Note: the PDK is modified. The flow below ran on IHP SG13G2 with a modified .lib file, in which the cells' delays, pin capacitances and power were randomly rescaled. The results are therefore not those of the original IHP SG13G2. The other PDK files (.lef, .gds, wire RC) are unchanged.

==> config.mk <==
export PLATFORM = ihp-sg13g2
export DESIGN_NAME = bpred_update_ctrl
export DESIGN_NICKNAME = d
export VERILOG_FILES = /design/src/rtl/bpred_update_ctrl_pkg.sv /design/src/rtl/bpred_upd_fifo.sv /design/src/rtl/bpred_update_ctrl.sv
export SDC_FILE = /design/constraint.sdc
export NUM_CORES = 1
export LEC_CHECK = 0
export BUFFER_PORTS_ARGS = -buffer_cell sg13g2_buf_2
export CAP_MARGIN = 20
export CORE_MARGIN = 30
export CORE_UTILIZATION = 55
export CTS_CLUSTER_DIAMETER = 100
export DETAILED_ROUTE_END_ITERATION = 16
export LIB_FILES = /design/modified/sg13g2_stdcell_typ_1p20V_25C.lib
export PLACE_DENSITY = 0.92
export SLEW_MARGIN = 20
export SYNTH_ARGS = -nofsm -noshare
export SYNTH_HDL_FRONTEND = slang
export SYNTH_SLANG_ARGS = --single-unit
==> constraint.sdc <==
create_clock -name clk -period 2.7 [get_ports clk]
set_input_delay 0.54 -clock clk [delete_from_list [all_inputs] [get_ports clk]]
set_output_delay 0.54 -clock clk [all_outputs]
set_load 0.02 [all_outputs]
==> src/rtl/bpred_update_ctrl_pkg.sv <==
// Shared definitions for the branch-predictor table update controller:
// FSM encodings, CPHT counter encodings, default sizes and entry packing.
package bpred_update_ctrl_pkg;

    localparam int CPHT_DEPTH_DEF  = 5;
    localparam int QDEPTH_LOG2_DEF = 2;

    // Controller states
    localparam logic [0:0] ST_INIT = 1'b0;
    localparam logic [0:0] ST_RUN  = 1'b1;

    // CPHT chooser counter encoding; the clear value is CPHT_STRONG_LOCAL
    typedef enum logic [1:0] {
        CPHT_STRONG_LOCAL  = 2'b00,
        CPHT_WEAK_LOCAL    = 2'b01,
        CPHT_WEAK_GLOBAL   = 2'b11,
        CPHT_STRONG_GLOBAL = 2'b10
    } cpht_state_e;

    // Queue entry layout is {idx, taken, local_ok, global_ok}; the low
    // three bits are the training flags built here.
    localparam int ENTRY_FLAG_BITS = 3;

    function automatic logic [ENTRY_FLAG_BITS-1:0] pack_flags(
        input logic taken,
        input logic local_pred,
        input logic global_pred
    );
        return {taken, ~(local_pred ^ taken), ~(global_pred ^ taken)};
    endfunction

endpackage

==> src/rtl/bpred_upd_fifo.sv <==
// Small synchronous FIFO holding pending table updates. The head is read
// combinationally so a freshly pushed entry can be written the next cycle.
module bpred_upd_fifo #(
    parameter int WIDTH      = 8,
    parameter int DEPTH_LOG2 = 2
) (
    input  logic             clk,
    input  logic             rst,
    input  logic             clear,
    input  logic             push,
    input  logic             pop,
    input  logic [WIDTH-1:0] wdata,
    output logic [WIDTH-1:0] rdata,
    output logic             full,
    output logic             empty
);

    localparam int DEPTH = 1 << DEPTH_LOG2;

    logic [WIDTH-1:0]      mem_q [DEPTH];
    logic [DEPTH_LOG2-1:0] wr_ptr_q, wr_ptr_d;
    logic [DEPTH_LOG2-1:0] rd_ptr_q, rd_ptr_d;
    logic [DEPTH_LOG2:0]   count_q, count_d;
    logic                  do_push;
    logic                  do_pop;

    assign full  = (count_q == DEPTH_LOG2'(0) + (DEPTH_LOG2+1)'(DEPTH));
    assign empty = (count_q == '0);
    assign rdata = mem_q[rd_ptr_q];

    // A full queue still accepts a push when it is popping in the same cycle
    assign do_pop  = pop & ~empty;
    assign do_push = push & (~full | do_pop);

    // Pointer and occupancy next-state; pointers wrap naturally
    always_comb begin
        wr_ptr_d = wr_ptr_q;
        rd_ptr_d = rd_ptr_q;
        count_d  = count_q;
        if (clear) begin
            wr_ptr_d = '0;
            rd_ptr_d = '0;
            count_d  = '0;
        end else begin
            if (do_push) wr_ptr_d = wr_ptr_q + 1'b1;
            if (do_pop)  rd_ptr_d = rd_ptr_q + 1'b1;
            case ({do_push, do_pop})
                2'b10:   count_d = count_q + 1'b1;
                2'b01:   count_d = count_q - 1'b1;
                default: count_d = count_q;
            endcase
        end
    end

    // Pointer/occupancy registers
    always_ff @(posedge clk) begin
        if (rst) begin
            wr_ptr_q <= '0;
            rd_ptr_q <= '0;
            count_q  <= '0;
        end else begin
            wr_ptr_q <= wr_ptr_d;
            rd_ptr_q <= rd_ptr_d;
            count_q  <= count_d;
        end
    end

    // Entry storage; contents need no reset since occupancy guards reads
    always_ff @(posedge clk) begin
        if (do_push && !clear) mem_q[wr_ptr_q] <= wdata;
    end

endmodule

==> src/rtl/bpred_update_ctrl.sv <==
// Schedules every write into the tournament predictor tables: a clearing
// sweep after reset/flush, then in-order retirement of resolved branches
// through a small queue onto the shared table write port.
module bpred_update_ctrl
    import bpred_update_ctrl_pkg::*;
#(
    parameter int CPHT_DEPTH  = CPHT_DEPTH_DEF,
    parameter int QDEPTH_LOG2 = QDEPTH_LOG2_DEF
) (
    input  logic                  clk,
    input  logic                  rst,
    input  logic                  flush_req,
    input  logic                  branchM,
    input  logic                  actual_takeM,
    input  logic                  localPred_M,
    input  logic                  globalPred_M,
    input  logic                  predM,
    input  logic [31:0]           pcM,
    input  logic                  tbl_ready,
    output logic                  tbl_we,
    output logic                  tbl_clr,
    output logic [CPHT_DEPTH-1:0] tbl_idx,
    output logic                  tbl_taken,
    output logic                  tbl_local_ok,
    output logic                  tbl_global_ok,
    output logic                  stallM,
    output logic                  mispredM,
    output logic                  busy,
    output logic [31:0]           br_cnt,
    output logic [31:0]           mis_cnt
);

    localparam int ENTRY_W = CPHT_DEPTH + ENTRY_FLAG_BITS;

    logic [0:0]            state_q, state_d;
    logic [CPHT_DEPTH-1:0] sweep_q, sweep_d;
    logic [31:0]           br_cnt_q, br_cnt_d;
    logic [31:0]           mis_cnt_q, mis_cnt_d;

    logic                  in_init;
    logic                  fifo_full;
    logic                  fifo_empty;
    logic                  fifo_pop;
    logic                  accept;
    logic [ENTRY_W-1:0]    push_entry;
    logic [ENTRY_W-1:0]    head_entry;
    logic                  unused_pc_bits;

    // Only the index bits of the PC reach the tables
    assign unused_pc_bits = ^{pcM[31:CPHT_DEPTH+2], pcM[1:0]};

    assign in_init = (state_q == ST_INIT);

    // Write port, stall and accept decisions; everything is quiet under reset
    always_comb begin
        mispredM      = branchM & (predM ^ actual_takeM);
        busy          = rst | in_init;
        tbl_we        = ~rst & (in_init | ~fifo_empty);
        tbl_clr       = ~rst & in_init;
        tbl_idx       = in_init ? sweep_q : head_entry[ENTRY_W-1 -: CPHT_DEPTH];
        tbl_taken     = ~in_init & head_entry[2];
        tbl_local_ok  = ~in_init & head_entry[1];
        tbl_global_ok = ~in_init & head_entry[0];
        fifo_pop      = ~rst & ~in_init & ~fifo_empty & tbl_ready;
        stallM        = ~rst & ~in_init & branchM & fifo_full & ~fifo_pop;
        accept        = ~rst & ~in_init & branchM & ~stallM & ~flush_req;
        push_entry    = {pcM[CPHT_DEPTH+1:2],
                         pack_flags(actual_takeM, localPred_M, globalPred_M)};
    end

    // FSM, sweep index and counters next-state
    always_comb begin
        state_d   = state_q;
        sweep_d   = sweep_q;
        br_cnt_d  = br_cnt_q;
        mis_cnt_d = mis_cnt_q;
        if (flush_req) begin
            state_d = ST_INIT;
            sweep_d = '0;
        end else if (in_init) begin
            sweep_d = sweep_q + 1'b1;
            if (&sweep_q) state_d = ST_RUN;
        end
        if (accept) begin
            br_cnt_d = br_cnt_q + 32'd1;
            if (mispredM) mis_cnt_d = mis_cnt_q + 32'd1;
        end
    end

    // State registers
    always_ff @(posedge clk) begin
        if (rst) begin
            state_q   <= ST_INIT;
            sweep_q   <= '0;
            br_cnt_q  <= '0;
            mis_cnt_q <= '0;
        end else begin
            state_q   <= state_d;
            sweep_q   <= sweep_d;
            br_cnt_q  <= br_cnt_d;
            mis_cnt_q <= mis_cnt_d;
        end
    end

    assign br_cnt  = br_cnt_q;
    assign mis_cnt = mis_cnt_q;

    bpred_upd_fifo #(
        .WIDTH      (ENTRY_W),
        .DEPTH_LOG2 (QDEPTH_LOG2)
    ) u_fifo (
        .clk   (clk),
        .rst   (rst),
        .clear (flush_req),
        .push  (accept),
        .pop   (fifo_pop),
        .wdata (push_entry),
        .rdata (head_entry),
        .full  (fifo_full),
        .empty (fifo_empty)
    );

endmodule

==> ihp-sg13g2_excerpts/config.mk <==
# From ihp-sg13g2/config.mk (excerpt)
# A value set with ?= is a default, which the design's own settings replace.
export DONT_USE_CELLS += \
sg13g2_lgcp_1 \
sg13g2_sighold \
sg13g2_slgcp_1 \
sg13g2_dfrbp_2
export IO_PLACER_V ?= Metal2
export IO_PLACER_H ?= Metal3
export MIN_ROUTING_LAYER    ?= Metal2
export MAX_ROUTING_LAYER    ?= Metal5
==> ihp-sg13g2_excerpts/tech.lef <==
# From ihp-sg13g2/lef/sg13g2_tech.lef (excerpt)
LAYER Metal2
  TYPE ROUTING ;
  DIRECTION VERTICAL ;
  PITCH 0.48 ;
  WIDTH 0.20 ;
END Metal2
LAYER Metal3
  TYPE ROUTING ;
  DIRECTION HORIZONTAL ;
  PITCH 0.42 ;
  WIDTH 0.20 ;
END Metal3
LAYER Metal4
  TYPE ROUTING ;
  DIRECTION VERTICAL ;
  PITCH 0.48 ;
  WIDTH 0.20 ;
END Metal4
LAYER Metal5
  TYPE ROUTING ;
  DIRECTION HORIZONTAL ;
  PITCH 0.42 ;
  WIDTH 0.20 ;
END Metal5
# From ihp-sg13g2/lef/sg13g2_stdcell.lef (excerpt)
SITE CoreSite
  CLASS CORE ;
  SIZE 0.48 BY 3.78 ;
END CoreSite
==> ihp-sg13g2_excerpts/setRC.tcl <==
# From ihp-sg13g2/setRC.tcl (excerpt)
# Resistance in kohm and capacitance in pF, per um of wire. Final timing uses extracted values instead.
set_layer_rc -layer Metal2 -resistance 2.53519E-03 -capacitance 1.69121E-04
set_layer_rc -layer Metal3 -resistance 1.54329E-03 -capacitance 1.82832E-04
set_layer_rc -layer Metal4 -resistance 6.31424E-04 -capacitance 1.66454E-04
set_layer_rc -layer Metal5 -resistance 6.84051E-04 -capacitance 8.57431E-05
set_wire_rc -signal -resistance 2.07259E-03 -capacitance 1.73072E-04
set_wire_rc -clock -resistance 2.48603E-03 -capacitance 1.44812E-04
==> ihp-sg13g2_excerpts/modified/cells.lib <==
/* modified .lib (not the original values) */
/* Excerpt of the modified library that the flow read. Cells: for some kinds of gate, the type with
   the most instances after synthesis of the first run. It also covers part of the worst setup path
   after layout of the first run. Some of that path's arcs have their delay table, with only the
   index points near the path's slews and loads. The other tables are samples, cut to their first
   index points. Everything else is left out. */
/* /design/modified/sg13g2_stdcell_typ_1p20V_25C.lib (modified) */
library (sg13g2_stdcell_typ_1p20V_25C) {
  delay_model : table_lookup;
  capacitive_load_unit (1,pf);
  leakage_power_unit : "1pW";
  time_unit : "1ns";
  voltage_unit : "1V";
  input_threshold_pct_fall : 50;
  input_threshold_pct_rise : 50;
  nom_voltage : 1.2;
  output_threshold_pct_fall : 50;
  output_threshold_pct_rise : 50;
  slew_lower_threshold_pct_fall : 20;
  slew_lower_threshold_pct_rise : 20;
  slew_upper_threshold_pct_fall : 80;
  slew_upper_threshold_pct_rise : 80;
  power_lut_template (POWER_7x7ds1) {
    variable_1 : input_transition_time;
    variable_2 : total_output_net_capacitance;
  }
  lu_table_template (TIMING_DELAY_7x7ds1) {
    variable_1 : input_net_transition;
    variable_2 : total_output_net_capacitance;
  }
  power_lut_template (passive_POWER_7x1ds1) {
    variable_1 : input_transition_time;
  }
  cell (sg13g2_a21oi_1) {
    area : 9.072;
    cell_leakage_power : 56.0937;
    pin (Y) {
      direction : "output";
      function : "!((A1*A2)+B1)";
      timing () {
        related_pin : "A2";
        timing_sense : negative_unate;
        timing_type : combinational;
        cell_fall (TIMING_DELAY_7x7ds1) {
          index_1 ("0.174, 0.3294");
          index_2 ("0.001, 0.0234, 0.039");
          values ( \
            "0.135355, 0.307726, 0.407092", \
            "0.174323, 0.38666, 0.497569" \
          );
        }
      }
      internal_power () {
        related_pin : "B1";
        rise_power (POWER_7x7ds1) {
          index_1 ("0.0186, 0.0966, 0.174");
          index_2 ("0.001, 0.0234");
          values ( \
            "0.00255754, 0.00306783", \
            "0.00248975, 0.00278401", \
            "0.00266538, 0.00269671" \
          );
        }
      }
    }
    pin (A1) {
      direction : "input";
      capacitance : 0.00244128;
    }
    pin (A2) {
      direction : "input";
      capacitance : 0.00247009;
    }
    pin (B1) {
      direction : "input";
      capacitance : 0.00233141;
    }
  }
  cell (sg13g2_and3_1) {
    area : 12.7008;
    cell_leakage_power : 86.5306;
    pin (X) {
      direction : "output";
      function : "(A*B*C)";
      timing () {
        related_pin : "A";
        timing_sense : positive_unate;
        timing_type : combinational;
        cell_rise (TIMING_DELAY_7x7ds1) {
          index_1 ("0.0186, 0.0966, 0.174");
          index_2 ("0.001, 0.0234");
          values ( \
            "0.133952, 0.246607", \
            "0.181333, 0.294749", \
            "0.215825, 0.331528" \
          );
        }
      }
    }
    pin (A) {
      direction : "input";
      capacitance : 0.00268786;
    }
    pin (B) {
      direction : "input";
      capacitance : 0.00266527;
    }
    pin (C) {
      direction : "input";
      capacitance : 0.00267383;
    }
  }
  cell (sg13g2_buf_1) {
    area : 7.2576;
    cell_leakage_power : 76.1187;
    pin (X) {
      direction : "output";
      function : "A";
    }
    pin (A) {
      direction : "input";
      capacitance : 0.00269343;
    }
  }
  cell (sg13g2_buf_2) {
    area : 9.072;
    pin (X) {
      direction : "output";
      function : "A";
      timing () {
        related_pin : "A";
        timing_sense : positive_unate;
        timing_type : combinational;
        cell_fall (TIMING_DELAY_7x7ds1) {
          index_1 ("0.0186, 0.0966");
          index_2 ("0.001, 0.0468");
          values ( \
            "0.0634896, 0.127471", \
            "0.101222, 0.166555" \
          );
        }
      }
    }
    pin (A) {
      direction : "input";
      capacitance : 0.00311692;
    }
  }
  cell (sg13g2_dfrbpq_1) {
    area : 48.9888;
    cell_leakage_power : 408.413;
    pin (Q) {
      direction : "output";
      function : "IQ";
      timing () {
        related_pin : "CLK";
        timing_sense : non_unate;
        timing_type : rising_edge;
        cell_rise (TIMING_DELAY_7x7ds1) {
          index_1 ("0.0186, 0.0966");
          index_2 ("0.001, 0.0234, 0.039");
          values ( \
            "0.143807, 0.203832, 0.243682", \
            "0.178372, 0.238926, 0.278883" \
          );
        }
      }
    }
    pin (CLK) {
      direction : "input";
      capacitance : 0.00249271;
      internal_power () {
        rise_power (passive_POWER_7x1ds1) {
          index_1 ("0.0186, 0.0966, 0.174");
          values ( \
            "0.0140294, 0.0135388, 0.0135724" \
          );
        }
      }
    }
    pin (D) {
      direction : "input";
      capacitance : 0.00127766;
    }
    pin (RESET_B) {
      direction : "input";
      capacitance : 0.00457799;
    }
    ff (IQ,IQN) {
      clear : "RESET_B'";
      clocked_on : "CLK";
      next_state : "D";
    }
  }
  cell (sg13g2_inv_1) {
    area : 5.4432;
    cell_leakage_power : 23.3112;
    pin (Y) {
      direction : "output";
      function : "!(A)";
      timing () {
        related_pin : "A";
        timing_sense : negative_unate;
        timing_type : combinational;
        cell_rise (TIMING_DELAY_7x7ds1) {
          index_1 ("0.0186, 0.0966, 0.174");
          index_2 ("0.001, 0.0234, 0.039");
          values ( \
            "0.0281736, 0.116309, 0.175548", \
            "0.0545718, 0.174509, 0.236109", \
            "0.0677592, 0.220611, 0.289395" \
          );
        }
      }
    }
    pin (A) {
      direction : "input";
      capacitance : 0.00326889;
    }
  }
  cell (sg13g2_mux2_1) {
    area : 18.144;
    cell_leakage_power : 93.6088;
    pin (X) {
      direction : "output";
      function : "(!S*A0)+(S*A1)";
      timing () {
        related_pin : "A0";
        timing_sense : positive_unate;
        timing_type : combinational;
        cell_rise (TIMING_DELAY_7x7ds1) {
          index_1 ("0.0186, 0.0966, 0.174");
          index_2 ("0.001, 0.0234, 0.039");
          values ( \
            "0.0847611, 0.160528, 0.208152", \
            "0.122863, 0.198986, 0.246714", \
            "0.14879, 0.225872, 0.273753" \
          );
        }
      }
      internal_power () {
        related_pin : "S";
        rise_power (POWER_7x7ds1) {
          index_1 ("0.0186, 0.0966, 0.174");
          index_2 ("0.001, 0.0234");
          values ( \
            "0.0118906, 0.0123892", \
            "0.0117709, 0.0122442", \
            "0.01173, 0.0121106" \
          );
        }
      }
    }
    pin (A0) {
      direction : "input";
      capacitance : 0.00244688;
    }
    pin (A1) {
      direction : "input";
      capacitance : 0.00253846;
    }
    pin (S) {
      direction : "input";
      capacitance : 0.00444427;
    }
  }
  cell (sg13g2_nand3b_1) {
    area : 12.7008;
    pin (Y) {
      direction : "output";
      function : "!(!A_N*B*C)";
      timing () {
        related_pin : "A_N";
        timing_sense : positive_unate;
        timing_type : combinational;
        cell_fall (TIMING_DELAY_7x7ds1) {
          index_1 ("0.0186, 0.0966, 0.174");
          index_2 ("0.001, 0.0234");
          values ( \
            "0.133259, 0.3746", \
            "0.188491, 0.429865", \
            "0.222481, 0.463984" \
          );
        }
      }
    }
    pin (A_N) {
      direction : "input";
      capacitance : 0.00184472;
    }
    pin (B) {
      direction : "input";
      capacitance : 0.00246766;
    }
    pin (C) {
      direction : "input";
      capacitance : 0.00248157;
    }
  }
  cell (sg13g2_nand4_1) {
    area : 10.8864;
    cell_leakage_power : 54.9431;
    pin (Y) {
      direction : "output";
      function : "!(A*B*C*D)";
      timing () {
        related_pin : "B";
        timing_sense : negative_unate;
        timing_type : combinational;
        cell_fall (TIMING_DELAY_7x7ds1) {
          index_1 ("0.174, 0.3294");
          index_2 ("0.0234, 0.039");
          values ( \
            "0.545291, 0.762008", \
            "0.641949, 0.867711" \
          );
        }
      }
    }
    pin (A) {
      direction : "input";
      capacitance : 0.00238295;
    }
    pin (B) {
      direction : "input";
      capacitance : 0.00249858;
    }
    pin (C) {
      direction : "input";
      capacitance : 0.00251413;
    }
    pin (D) {
      direction : "input";
      capacitance : 0.00248945;
    }
  }
  cell (sg13g2_nor2_1) {
    area : 7.2576;
    cell_leakage_power : 59.7049;
    pin (Y) {
      direction : "output";
      function : "!(A+B)";
    }
    pin (A) {
      direction : "input";
      capacitance : 0.00316231;
    }
    pin (B) {
      direction : "input";
      capacitance : 0.00303582;
    }
  }
  cell (sg13g2_nor2_2) {
    area : 10.8864;
    pin (Y) {
      direction : "output";
      function : "!(A+B)";
      timing () {
        related_pin : "B";
        timing_sense : negative_unate;
        timing_type : combinational;
        cell_rise (TIMING_DELAY_7x7ds1) {
          index_1 ("0.174, 0.3294, 0.6408");
          index_2 ("0.0234, 0.039");
          values ( \
            "0.210097, 0.276153", \
            "0.266496, 0.346693", \
            "0.346476, 0.451001" \
          );
        }
      }
    }
    pin (A) {
      direction : "input";
      capacitance : 0.00603545;
    }
    pin (B) {
      direction : "input";
      capacitance : 0.00582849;
    }
  }
  cell (sg13g2_o21ai_1) {
    area : 9.072;
    cell_leakage_power : 93.7136;
    pin (Y) {
      direction : "output";
      function : "!((A1+A2)*B1)";
      timing () {
        related_pin : "A2";
        timing_sense : negative_unate;
        timing_type : combinational;
        cell_rise (TIMING_DELAY_7x7ds1) {
          index_1 ("0.174, 0.3294, 0.6408");
          index_2 ("0.001, 0.0234");
          values ( \
            "0.191034, 0.504759", \
            "0.243454, 0.618626", \
            "0.32082, 0.800425" \
          );
        }
      }
    }
    pin (A1) {
      direction : "input";
      capacitance : 0.00357384;
    }
    pin (A2) {
      direction : "input";
      capacitance : 0.00354104;
    }
    pin (B1) {
      direction : "input";
      capacitance : 0.00340221;
    }
  }
  cell (sg13g2_or3_1) {
    area : 12.7008;
    cell_leakage_power : 62.1807;
    pin (X) {
      direction : "output";
      function : "(A+B+C)";
      timing () {
        related_pin : "A";
        timing_sense : positive_unate;
        timing_type : combinational;
        cell_rise (TIMING_DELAY_7x7ds1) {
          index_1 ("0.0186, 0.0966, 0.174");
          index_2 ("0.001, 0.0234");
          values ( \
            "0.0658475, 0.134841", \
            "0.107551, 0.176947", \
            "0.135904, 0.206413" \
          );
        }
      }
    }
    pin (A) {
      direction : "input";
      capacitance : 0.00259423;
    }
    pin (B) {
      direction : "input";
      capacitance : 0.00252763;
    }
    pin (C) {
      direction : "input";
      capacitance : 0.00240308;
    }
  }
  cell (sg13g2_tiehi) {
    area : 7.2576;
    cell_leakage_power : 32.517;
    pin (L_HI) {
      direction : "output";
      function : "1";
    }
  }
  cell (sg13g2_xnor2_1) {
    area : 14.5152;
    cell_leakage_power : 136.337;
    pin (Y) {
      direction : "output";
      function : "!(A^B)";
      timing () {
        related_pin : "A";
        timing_sense : non_unate;
        timing_type : combinational;
        cell_rise (TIMING_DELAY_7x7ds1) {
          index_1 ("0.0186, 0.0966");
          index_2 ("0.001, 0.0234");
          values ( \
            "0.069083, 0.236747", \
            "0.104061, 0.2776" \
          );
        }
      }
    }
    pin (A) {
      direction : "input";
      capacitance : 0.0053407;
    }
    pin (B) {
      direction : "input";
      capacitance : 0.00483389;
    }
  }
}
The following results are with the modified .lib, not the original.
# Word level (Yosys, flattened, before mapping)
# Memory sizes are Yosys's and may differ from the RTL's. A register that Yosys moved wholly into a read port is not among the register bits.
# Cells that the tools add are included.
classes:
  n_addsub: 7
  n_eq_ne: 3
  mux: 8
  bitwise_logic: 31
  reduce_logical: 7
op_table:
  columns: ["operator", "count"]
  rows:
  - ["$add A32 B1 Y32 const B", 2]
  - ["$and A1 B1 Y1", 16]
  - ["$not A1 Y1", 9]
  - ["$pmux W3 S2", 1]
  - ["$add A5 B1 Y5 const B", 1]
  - ["$mux W5", 1]
  - ["$reduce_and A5 Y1", 1]
  - ["$add A2 B1 Y2 const B", 2]
  - ["$mux W1", 4]
  - ["$mux W2", 2]
  - ["$add A3 B1 Y3 const B", 1]
  - ["$eq A3 B3 Y1 const B", 1]
  - ["$logic_not A3 Y1", 1]
  - ["$or A1 B1 Y1", 3]
  - ["$sub A3 B1 Y3 const B", 1]
  - ["$xor A1 B1 Y1", 3]
  - ["$eq A2 B1 Y1 const B", 1]
  - ["$eq A2 B2 Y1 const B", 1]
  - ["$reduce_and A2 Y1", 1]
  - ["$reduce_bool A2 Y1", 1]
  - ["$reduce_or A2 Y1", 1]
  - ["$logic_and A1 B1 Y1", 1]
  - ["$logic_not A1 Y1", 1]
word_totals:
  register_bits: 77
  ramBits: 32
  output_inout_bits: 77
  wordCells: 64
  mem_count: 1
mem_list:
  columns: ["name", "depth", "word_bits", "rd", "rd_ports_with_merged_regs", "wr", "line_no", "source"]
  rows:
  - ["u_fifo.mem_q", 4, 8, 1, 1, 1, "bpred_upd_fifo.sv:20", "logic [WIDTH-1:0] mem_q [DEPTH];"]

# Longest topological paths before layout
# Gate-level depths: netlist of the first run.
depth:
  depth_word: 13
  mapped_depth: 10
  depth_no_buf: 5

# Cells and area by module
# Synthesis of the first run repeated with hierarchy kept, for this count alone.
unflattened:
  hier_cells: 570
  area_unflattened_um2: 10496.3
by_module_without_submodules:
  columns: ["module", "instances", "cells_per_inst", "area_each_um2", "seq_area_each_um2"]
  rows:
  - ["bpred_update_ctrl", 1, 435, 7076.2, 3429.2]
  - ["bpred_upd_fifo", 1, 135, 3420.1, 2008.5]

# Worst setup path before layout of the first run
# Ideal clock, no wire load.
synth_path:
  path_type: "input to register"
  start: "input port actual_takeM"
  end: "register mis_cnt_q[29] (netlist: mis_cnt[29])"
  setup_ps: 120
  arrival_ps: 1991
  required_ps: 2580
  slack_ps: 589
  cell_stages: 10
  cell_sequence: "buf_2 > xor2_1 > and4_1 > buf_1 > nand4_1 > buf_1 > buf_2 > buf_2 > or3_2 > a21oi_1"
synth_between:
  elab_chain_len: 3
synth_lines:
  columns: ["item", "line_no", "source"]
  rows:
  - ["start, declared", "bpred_update_ctrl.sv:14", "input logic actual_takeM,"]
  - ["$xor A1 B1 Y1", "bpred_update_ctrl.sv:56", "mispredM = branchM & (predM ^ actual_takeM);"]
  - ["$and A1 B1 Y1", "bpred_update_ctrl.sv:56", null]
  - ["$reduce_and A2 Y1 (no line)", null, null]
  - ["end signal, assigned", "bpred_update_ctrl.sv:101", "mis_cnt_q <= mis_cnt_d;"]
  - ["end, declared", "bpred_update_ctrl.sv:38", "logic [31:0] mis_cnt_q, mis_cnt_d;"]
# Every way passes these cells.
# A chain may end at the register's enable or synchronous reset.

# Worst setup path after layout of the first run
layout_path:
  start: "input port rst"
  end: "register mis_cnt_q[9] (netlist: mis_cnt[9])"
layout_between:
  elab_chain_len: 10
  elab_cells_between_ends: 12
layout_lines:
  columns: ["item", "line_no", "source"]
  rows:
  - ["start, declared", "bpred_update_ctrl.sv:11", "input logic rst,"]
  - ["$not A1 Y1", "bpred_update_ctrl.sv:64, bpred_update_ctrl.sv:65, bpred_update_ctrl.sv:66", null]
  - ["$and A1 B1 Y1", "bpred_update_ctrl.sv:64, bpred_update_ctrl.sv:65, bpred_update_ctrl.sv:66", null]
  - ["$and A1 B1 Y1 (2 in a row)", "bpred_update_ctrl.sv:64", "fifo_pop = ~rst & ~in_init & ~fifo_empty & tbl_ready;"]
  - ["$not A1 Y1", "bpred_update_ctrl.sv:65", "stallM = ~rst & ~in_init & branchM & fifo_full & ~fifo_pop;"]
  - ["$and A1 B1 Y1", "bpred_update_ctrl.sv:65", null]
  - ["$not A1 Y1", "bpred_update_ctrl.sv:66", "accept = ~rst & ~in_init & branchM & ~stallM & ~flush_req;"]
  - ["$and A1 B1 Y1 (2 in a row)", "bpred_update_ctrl.sv:66", null]
  - ["$reduce_and A2 Y1 (no line)", null, null]
# Parallel ways exist; a longest one is shown, timed or not.

# Cells and area after synthesis of the first run, for the excerpt's cell types
synth_cell_usage:
  columns: ["lib_cell", "count", "total_area_um2"]
  rows:
  - ["dfrbpq_1", 111, 5437.8]
  - ["a21oi_1", 45, 408.2]
  - ["mux2_1", 44, 798.3]
  - ["nor2_1", 42, 304.8]
  - ["o21ai_1", 41, 372.0]
  - ["buf_1", 31, 225.0]
  - ["or3_1", 27, 342.9]
  - ["nand4_1", 26, 283.0]
  - ["inv_1", 22, 119.8]
  - ["xnor2_1", 14, 203.2]
  - ["nand3b_1", 11, 139.7]
  - ["buf_2", 9, 81.6]
  - ["and3_1", 7, 88.9]
  - ["nor2_2", 1, 10.9]
  - ["tiehi", 1, 7.3]
  - ["types not in the excerpt (17)", 129, 1591.2]
  - ["all cells", 561, 10414.7]

# Slew, load and delay along the final worst setup path of the first run
# Extracted parasitics: loads include the wires, and delays are computed at the effective capacitance, not at the whole load.
layout_launch:
  path_type: "input to register"
  port_arrival_ns: 0.5400
layout_arcs:
  columns: ["lib_cell", "pins", "edge_in_out", "wire_delay_in_ns", "in_slew_ns", "load_cap_pF", "arc_delay_ns"]
  rows:
  - ["buf_2", "A to X", "fall to fall", 0.0001, 0.0001, 0.0350, 0.1015]
  - ["nand3b_1", "A_N to Y", "fall to fall", 0.0006, 0.0677, 0.0201, 0.3740]
  - ["nor2_2", "B to Y", "fall to rise", 0.0004, 0.3288, 0.0330, 0.3149]
  - ["buf_1", "A to X", "rise to rise", 0.0007, 0.2624, 0.0432, 0.2529]
  - ["nand4_1", "B to Y", "rise to fall", 0.0018, 0.1889, 0.0239, 0.5618]
  - ["o21ai_1", "A2 to Y", "fall to rise", 0.0002, 0.5109, 0.0038, 0.3425]
  - ["a21oi_1", "A2 to Y", "rise to fall", 0.0000, 0.2558, 0.0026, 0.1696]
layout_capture:
  arrival_ns: 2.6609
  required_ns: 2.9578
  slack_ns: 0.2969

The following results are with the modified .lib, not the original.
==> results.py, run 1 <==
metrics = {
    "worst_setup_path": {
        "r2r_cells": 6,
        "worst_r2r_endpoint": "mis_cnt[9]$_SDFFE_PP0P_",
        "critPathCaptureType": "flop",
        "r2r_start": "state_q$_SDFF_PP0_",
        "cp_max_fo": 8,
        "setup.worst_path.start": "rst",
        "worst_ep_arrival_time_ns": 2.66,
        "r2r_setup_slack_ns": 0.42,
        "critPathKind": "input pin to flop",
        "crit_end": "mis_cnt[9]$_SDFFE_PP0P_",
        "cp-start-kind": "input pin",
        "required_ns": 2.96,
    },
    "route": {
        "viasPerCell": 6.000,
        "drt-metal2-wl_um": 11610,
        "num_vias": 4620,
        "drt_first_pass_iters": 5,
        "metal3WireLength_um": 8315,
        "wirelength_um": 20470,
        "route.detailed.drc": 0,
        "wl_per_cell_um": 26.58,
        "drt_first_iter_violations": 360,
        "ant_nets": 0,
        "wl_metal4_um": 539,
    },
    "yosys": {
        "synth_area_leader_cell": "dfrbpq_1",
        "synthesis.area_mm2": 0.01041,
        "yosysSeqAreaShare_pct": 52.21,
        "yosys-top-cells-count": "dfrbpq_1 (111), a21oi_1 (45), mux2_1 (44), nor2_1 (42), o21ai_1 (41)",
        "ys_warn_count": 1,
        "synth_seq_cells": 111,
        "synth_top_area_share_pct": 52.21,
        "synth_area_per_cell_um2": 18.56,
        "synthCells": 561,
        "post-synth-top-count-cell": "dfrbpq_1",
        "synth_area_leaders": "dfrbpq_1 (52%), mux2_1 (7.7%), a21oi_1 (3.9%)",
        "ys_types": 32,
        "synth_flop_cell": "dfrbpq_1",
    },
    "clock_network": {
        "ctsHtreeMaxLevel": 4,
        "cts-resized-gates": 0,
        "clk_latency_ns": 0.38,
        "cts_sinks": 111,
        "cts_made_buffers": 17,
        "postCtsSetupRepairBufs": 0,
        "cts_hold_buf": 0,
        "cts_buffer_depth": 2,
        "cts-root-buf": "buf_4",
        "path_clk_slew_ns": 0.04,
        "cts_tree": "done",
    },
    "placed_design": {
        "place_inst": 752,
        "hpwl_um": 16100,
        "globalplace.congestion": 0.5349,
        "port_buffers": 90,
    },
    "outcome": {
        "violations": "max-fanout violations",
        "outcome": "finished with violations",
    },
    "timing": {
        "hold_viol": 0,
        "fin_crit_ns": 2.403,
        "fin_setup_tns_ns": 0,
        "slew_violations": 0,
        "tightest_slew_ns": 0.5926,
        "fin_crit_sh_pct": 89.00,
        "rsz0062_at_grt": "no",
        "fin_skew_ns": 0.004460,
        "maxSlewHeadroom_pct": 76.37,
        "setup-violations-final": 0,
        "fmax_mhz": 416.1,
        "drv_fanout": 1,
    },
    "power_and_ir_drop": {
        "clockPowerShare_pct": 26.9,
        "intPower_mw": 3.533,
        "power_switching_uw": 422.8,
        "ir_worst_vdd_uv": 6665,
        "seq_power_share_pct": 71.4,
        "p_leak_nw": 275.0,
        "power_density_mw_per_mm2": 320.8,
        "pwr-share-comb_pct": 1.8,
        "finalPower_mw": 3.956,
        "netSwitchingFraction_pct": 10.69,
    },
    "global_routing": {
        "antenna_found_initial": 0,
        "grt_pass1_vias": 4560,
        "grt_max_degree": 17,
        "groute.usage.overall_pct": 7.007,
        "grt.overflow.total": 0,
        "grt_pass1_wl_um": 31540,
    },
    "floorplanning": {
        "num_rows": 36,
        "taps": 0,
        "start_util_pct": 55.75,
        "die-area_mm2": 0.03905,
        "die_w_um": 197.6,
        "io_pins": 118,
        "core_area_mm2": 0.01868,
        "chipHeight_um": 197.6,
    },
    "flow_run": {
        "maxCapViolations": 0,
    },
    "layout": {
        "final_cells": 770,
        "antenna_cells": 0,
        "nets": 812,
        "drive_above_1_share_pct": 15.19,
        "areaGrowthSynthToFinish_pct": 18.41,
    },
    "min_path": {
        "min_path_cells": 1,
        "hold_path.class": "flop to flop",
    },
}
-- worst min-delay path by stage --
stage,from,endpoint,slack [ns]
after floorplan,u_fifo.mem_q[0][0]$_DFFE_PP_,u_fifo.mem_q[0][0]$_DFFE_PP_,0.29
after global placement,u_fifo.mem_q[3][4]$_DFFE_PP_,u_fifo.mem_q[3][4]$_DFFE_PP_,0.30
after detailed placement,u_fifo.mem_q[0][7]$_DFFE_PP_,u_fifo.mem_q[0][7]$_DFFE_PP_,0.30
after CTS,u_fifo.mem_q[0][7]$_DFFE_PP_,u_fifo.mem_q[0][7]$_DFFE_PP_,0.31
after global routing,u_fifo.mem_q[1][3]$_DFFE_PP_,u_fifo.mem_q[1][3]$_DFFE_PP_,0.32
final,u_fifo.mem_q[2][0]$_DFFE_PP_,u_fifo.mem_q[2][0]$_DFFE_PP_,0.31
-- state kept, by name (all words and copies together), names as in the netlist, named ones only --
register / cells
u_fifo.count_q: 3
u_fifo.mem_q: 32
sweep_q: 5
mis_cnt: 32
u_fifo.rd_ptr_q: 2
u_fifo.wr_ptr_q: 2
state_q: 1
br_cnt: 32
-- layout make-up --
class,count,area [µm²]
multi-input combinational,386,4520
inverter,22,119.8
tie,111,805.6
clock buffer,18,399.2
timing repair buffer,122,1051
fill,879,6349
sequential,111,5438
-- per-stage QoR --
stage	instance area, µm²	setup slack [ns]	hold slack [ns]	utilization (%)
3_5_place_dp	11930	0.01752	0.3015	63.88
5_1_grt	12330	0.08479	0.3210	66.02
2_1_floorplan	11210	0.5888	0.2889	-
4_1_cts	12330	0.3443	0.3140	66.02
3_3_place_gp	11930	0.1884	0.2979	63.88
6_report	12330	0.2969	0.3114	66.02
-- layout by cell type (no fill, tap or decap), types with 2 or more instances in the layout --
cell type,count
nor2_1,42
nand2b_1,3
nor2b_1,10
o21ai_1,41
mux4_1,8
nand4_1,26
and4_1,6
and2_1,7
tiehi,111
buf_2,91
or2_1,6
buf_8,16
nand3b_1,11
xor2_1,14
mux2_1,44
and3_1,7
xnor2_1,14
nor3_1,13
nand2_1,22
or3_1,27
or4_1,4
nor4_2,5
nand3_1,24
nor4_1,2
dfrbpq_1,111
inv_1,22
a21oi_1,45
or3_2,2
buf_1,32
-- power by group through the flow --
stage | Sequential [mW] | Clock (mW) | Combinational, mW
after detailed placement | 2.86 | 0 | 0.0657
after global placement | 2.86 | 0 | 0.0630
final | 2.82 | 1.06 | 0.0698
after global routing | 2.82 | 1.14 | 0.0779
after floorplan | 2.86 | 0 | 0.0414
after CTS | 2.82 | 1.08 | 0.0659
-- worst max-delay path: stages --
cell      delay [ns]
buf_2           0.10
nand3b_1        0.37
nor2_2          0.31
buf_1           0.25
nand4_1         0.56
o21ai_1         0.34
a21oi_1         0.17
-- metal layers --
layer / global-route usage, % / share of wire [%] / up-vias
Metal4: 0 / 2.6 / 0
Metal5: 0 / 0 / -
Metal2: 19.15 / 57 / 2112
Metal1: - / - / 2390
Metal3: 9.921 / 41 / 118
-- cells by family (layout without fill, tap and decap cells) --
family / after synthesis / in the layout / share of synthesized area, %
other cells: 1 / 111 / 0.06969
simple gates: 219 / 219 / 21.29
compound gates: 87 / 87 / 7.613
flops: 111 / 111 / 52.21
mux: 52 / 52 / 10.59
xor+xnor: 28 / 28 / 3.902
buf+inv: 63 / 162 / 4.321
Power figures use the tool's default switching activity.
==> run 2, diff against run 1 <==
SYNTH_HIERARCHICAL = 1   (was default)
clock period = 2.4 ns   (was 2.7 ns; I/O delays follow)
The following results are with the modified .lib, not the original.
==> run 2 against run 1 <==
Net effect: the run still ends with max-fanout violations unresolved; global-route usage about the same; final cell count increased by 3.4%; critical endpoint is now stallM; combinational power increased by 15%; critical path depth unchanged; clock skew increased by 0.0016 ns; design area increased by 2.0%; critical path type is now flop to output pin; first-iteration DRC count increased by 3.9%.
==> results.py, run 2 <==
metrics = {
    "outcome": {
        "outcome": "finished with violations",
        "violations": "max-fanout violations",
    },
    "route": {
        "viasPerCell": 5.908,
        "drt_first_pass_iters": 4,
        "num_vias": 4703,
        "ant_nets": 0,
        "route.detailed.drc": 0,
        "wl_per_cell_um": 25.88,
        "wirelength_um": 20600,
        "drt_first_iter_violations": 374,
    },
    "yosys": {
        "synth-simple-area-share_pct": 22.16,
        "synth_seq_cells": 111,
        "synth_area_per_cell_um2": 18.41,
        "synth_area_leaders": "dfrbpq_1 (52%), mux2_1 (9.2%), nor2_1 (3.7%)",
        "synth.mux.area_fraction_pct": 12.07,
        "yosysSeqAreaShare_pct": 51.81,
        "synth_top_area_share_pct": 51.81,
        "synthesis.area_mm2": 0.01050,
        "synth_comb_area_leader": "simple AND/OR/NAND/NOR gates",
        "yosys-top-cells-count": "dfrbpq_1 (111), nor2_1 (54), mux2_1 (53), a21oi_1 (37), o21ai_1 (34)",
        "post-synth-top-count-cell": "dfrbpq_1",
        "ys_types": 32,
        "ys_warn_count": 4,
        "synth_area_leader_cell": "dfrbpq_1",
        "synthXorXnorAreaFrac_pct": 3.734,
        "synthCells": 570,
        "synth_flop_cell": "dfrbpq_1",
        "synth_compound_area_share_pct": 6.379,
    },
    "worst_setup_path": {
        "critPathCaptureType": "output pin",
        "cp_slowest_stage_delay_ns": 0.25,
        "cp-start-kind": "flop",
        "critPathKind": "flop to output pin",
        "cp_slowest_cell": "nand2b_2",
        "cp_max_fo": 6,
        "worstPathCellList": "nor3_2, nand2b_2, nand2_2, buf_1, buf_1, nor2_1, buf_2",
        "critical_path.most_common_cell": "buf_1",
        "worst_ep_arrival_time_ns": 1.77,
        "required_ns": 1.92,
    },
    "global_routing": {
        "grt_max_degree": 17,
        "antenna_found_initial": 0,
        "groute.usage.overall_pct": 7.001,
        "grt.overflow.total": 0,
        "grt_pass1_vias": 4632,
        "grt_pass1_wl_um": 31740,
    },
    "timing": {
        "whs_ns": 0.3116,
        "fmax_mhz": 443.5,
        "fin_crit_sh_pct": 93.95,
        "rsz0062_at_grt": "no",
        "maxSlewHeadroom_pct": 81.95,
        "tightest_slew_ns": 0.4526,
        "slew_violations": 0,
        "drv_fanout": 1,
        "setup_ws_ns": 0.1452,
        "hold_viol": 0,
        "fin_crit_ns": 2.255,
        "fin_skew_ns": 0.006106,
        "setup-violations-final": 0,
    },
    "floorplanning": {
        "start_util_pct": 55.99,
        "die-area_mm2": 0.03926,
        "chipHeight_um": 198.1,
        "taps": 0,
        "core_area_mm2": 0.01875,
        "num_rows": 36,
        "die_w_um": 198.1,
        "io_pins": 118,
    },
    "placed_design": {
        "port_buffers": 90,
        "place_area_mm2": 0.01215,
        "globalplace.congestion": 0.5386,
        "hpwl_um": 16540,
        "place_inst": 777,
        "dpl_worst_slack_ns": 0.03255,
    },
    "layout": {
        "antenna_cells": 0,
        "areaGrowthSynthToFinish_pct": 19.83,
        "nets": 838,
        "layout_common_cells": "dfrbpq_1 (111), tiehi (111), buf_2 (91), mux2_1 (53), nor2_1 (53)",
        "drive_above_1_share_pct": 14.95,
        "final.fill_count": 873,
        "final_cells": 796,
        "finalInstanceArea_mm2": 0.01258,
    },
    "power_and_ir_drop": {
        "power_density_mw_per_mm2": 353.9,
        "finalPower_mw": 4.451,
        "ir_worst_vdd_uv": 24430,
        "p_leak_nw": 270.7,
    },
    "flow_run": {
        "maxCapViolations": 0,
    },
    "clock_network": {
        "cts_sinks": 111,
        "path_clk_slew_ns": 0.04,
        "cts_tree": "done",
        "cts_hold_buf": 0,
        "clk_latency_ns": 0.38,
        "cts_made_buffers": 17,
        "cts-root-buf": "buf_4",
        "cts_buffer_depth": 2,
        "ctsHtreeMaxLevel": 4,
    },
    "min_path": {
        "hold_path.class": "flop to flop",
    },
}
run 2: cell count changes in the layout (fill, tap and decap cells not counted), sizes merged, moves of 4 or more:
cell    previous run  this run
o21ai             41        34
a21oi             45        37
nor2b             10        18
nor2              43        55
and2               7        11
nand2             22        18
mux2              44        53
and3               7         2
nand3b            11         7
buf              140       154
run 2: worst paths after layout:
path	from	endpoint	slack, ns	cells after the start
setup / recovery	u_fifo/count_q[2]$_SDFFE_PP0P_	stallM	0.15	7
hold / removal	u_fifo/mem_q[3][5]$_DFFE_PP_	u_fifo/mem_q[3][5]$_DFFE_PP_	0.31	1
setup reg to reg	br_cnt[11]$_SDFFE_PP0P_	br_cnt[30]$_SDFFE_PP0P_	0.22	7
hold reg to reg	u_fifo/mem_q[3][5]$_DFFE_PP_	u_fifo/mem_q[3][5]$_DFFE_PP_	0.31	1
run 2: cell type report:
cell class                      instances  area, µm²  share of cell area (%)
Multi-Input combinational cell        400       4674                   37.16
Sequential cell                       111       5438                   43.23
Inverter                               20      108.9                  0.8656
Tie cell                              111      805.6                   6.405
Timing Repair Buffer                  136       1152                   9.160
Clock buffer                           18      399.2                   3.174
run 2: critical path, delay by kind of cell (launching register included):
kind	cells	cell delay, ns
AND/OR/NAND/NOR	4	0.72
buffers and inverters	3	0.45
flip-flops	1	0.21
run 2: kinds of logic (layout without fill, tap and decap cells):
| logic type | Yosys count | count (layout) |
|---|---|---|
| xor+xnor | 27 | 27 |
| simple gates | 239 | 239 |
| flops | 111 | 111 |
| other cells | 2 | 111 |
| buf+inv | 57 | 174 |
| mux | 61 | 61 |
| compound gates | 73 | 73 |
run 2: timing repair:
action / CTS / global route
setup buffers: 0 / 1
pin swaps: 0 / 1
resized for setup: 1 / 2
endpoints found under the setup margin: 1 / 1
run 2: power by group:
part / total, mW / internal [mW] / switching, mW
sequential: 3.18 / 3.17 / 0.00114
clock: 1.20 / 0.772 / 0.423
combinational: 0.0806 / 0.0271 / 0.0534
run 2: through the flow:
step | TNS [ns] | util (%)
6_report | 0 | 67.09
5_1_grt | 0 | 67.09
4_1_cts | 0 | 67.01
3_5_place_dp | 0 | 64.84
3_3_place_gp | 0 | 64.84
2_1_floorplan | -0.2819 | -
run 2: metal layers:
| layer | wire [µm] | global-route usage [%] |
|---|---|---|
| Metal4 | 1033 | 0.04517 |
| Metal3 | 7723 | 9.484 |
| Metal2 | 11840 | 19.59 |
| Metal5 | 0 | 0 |
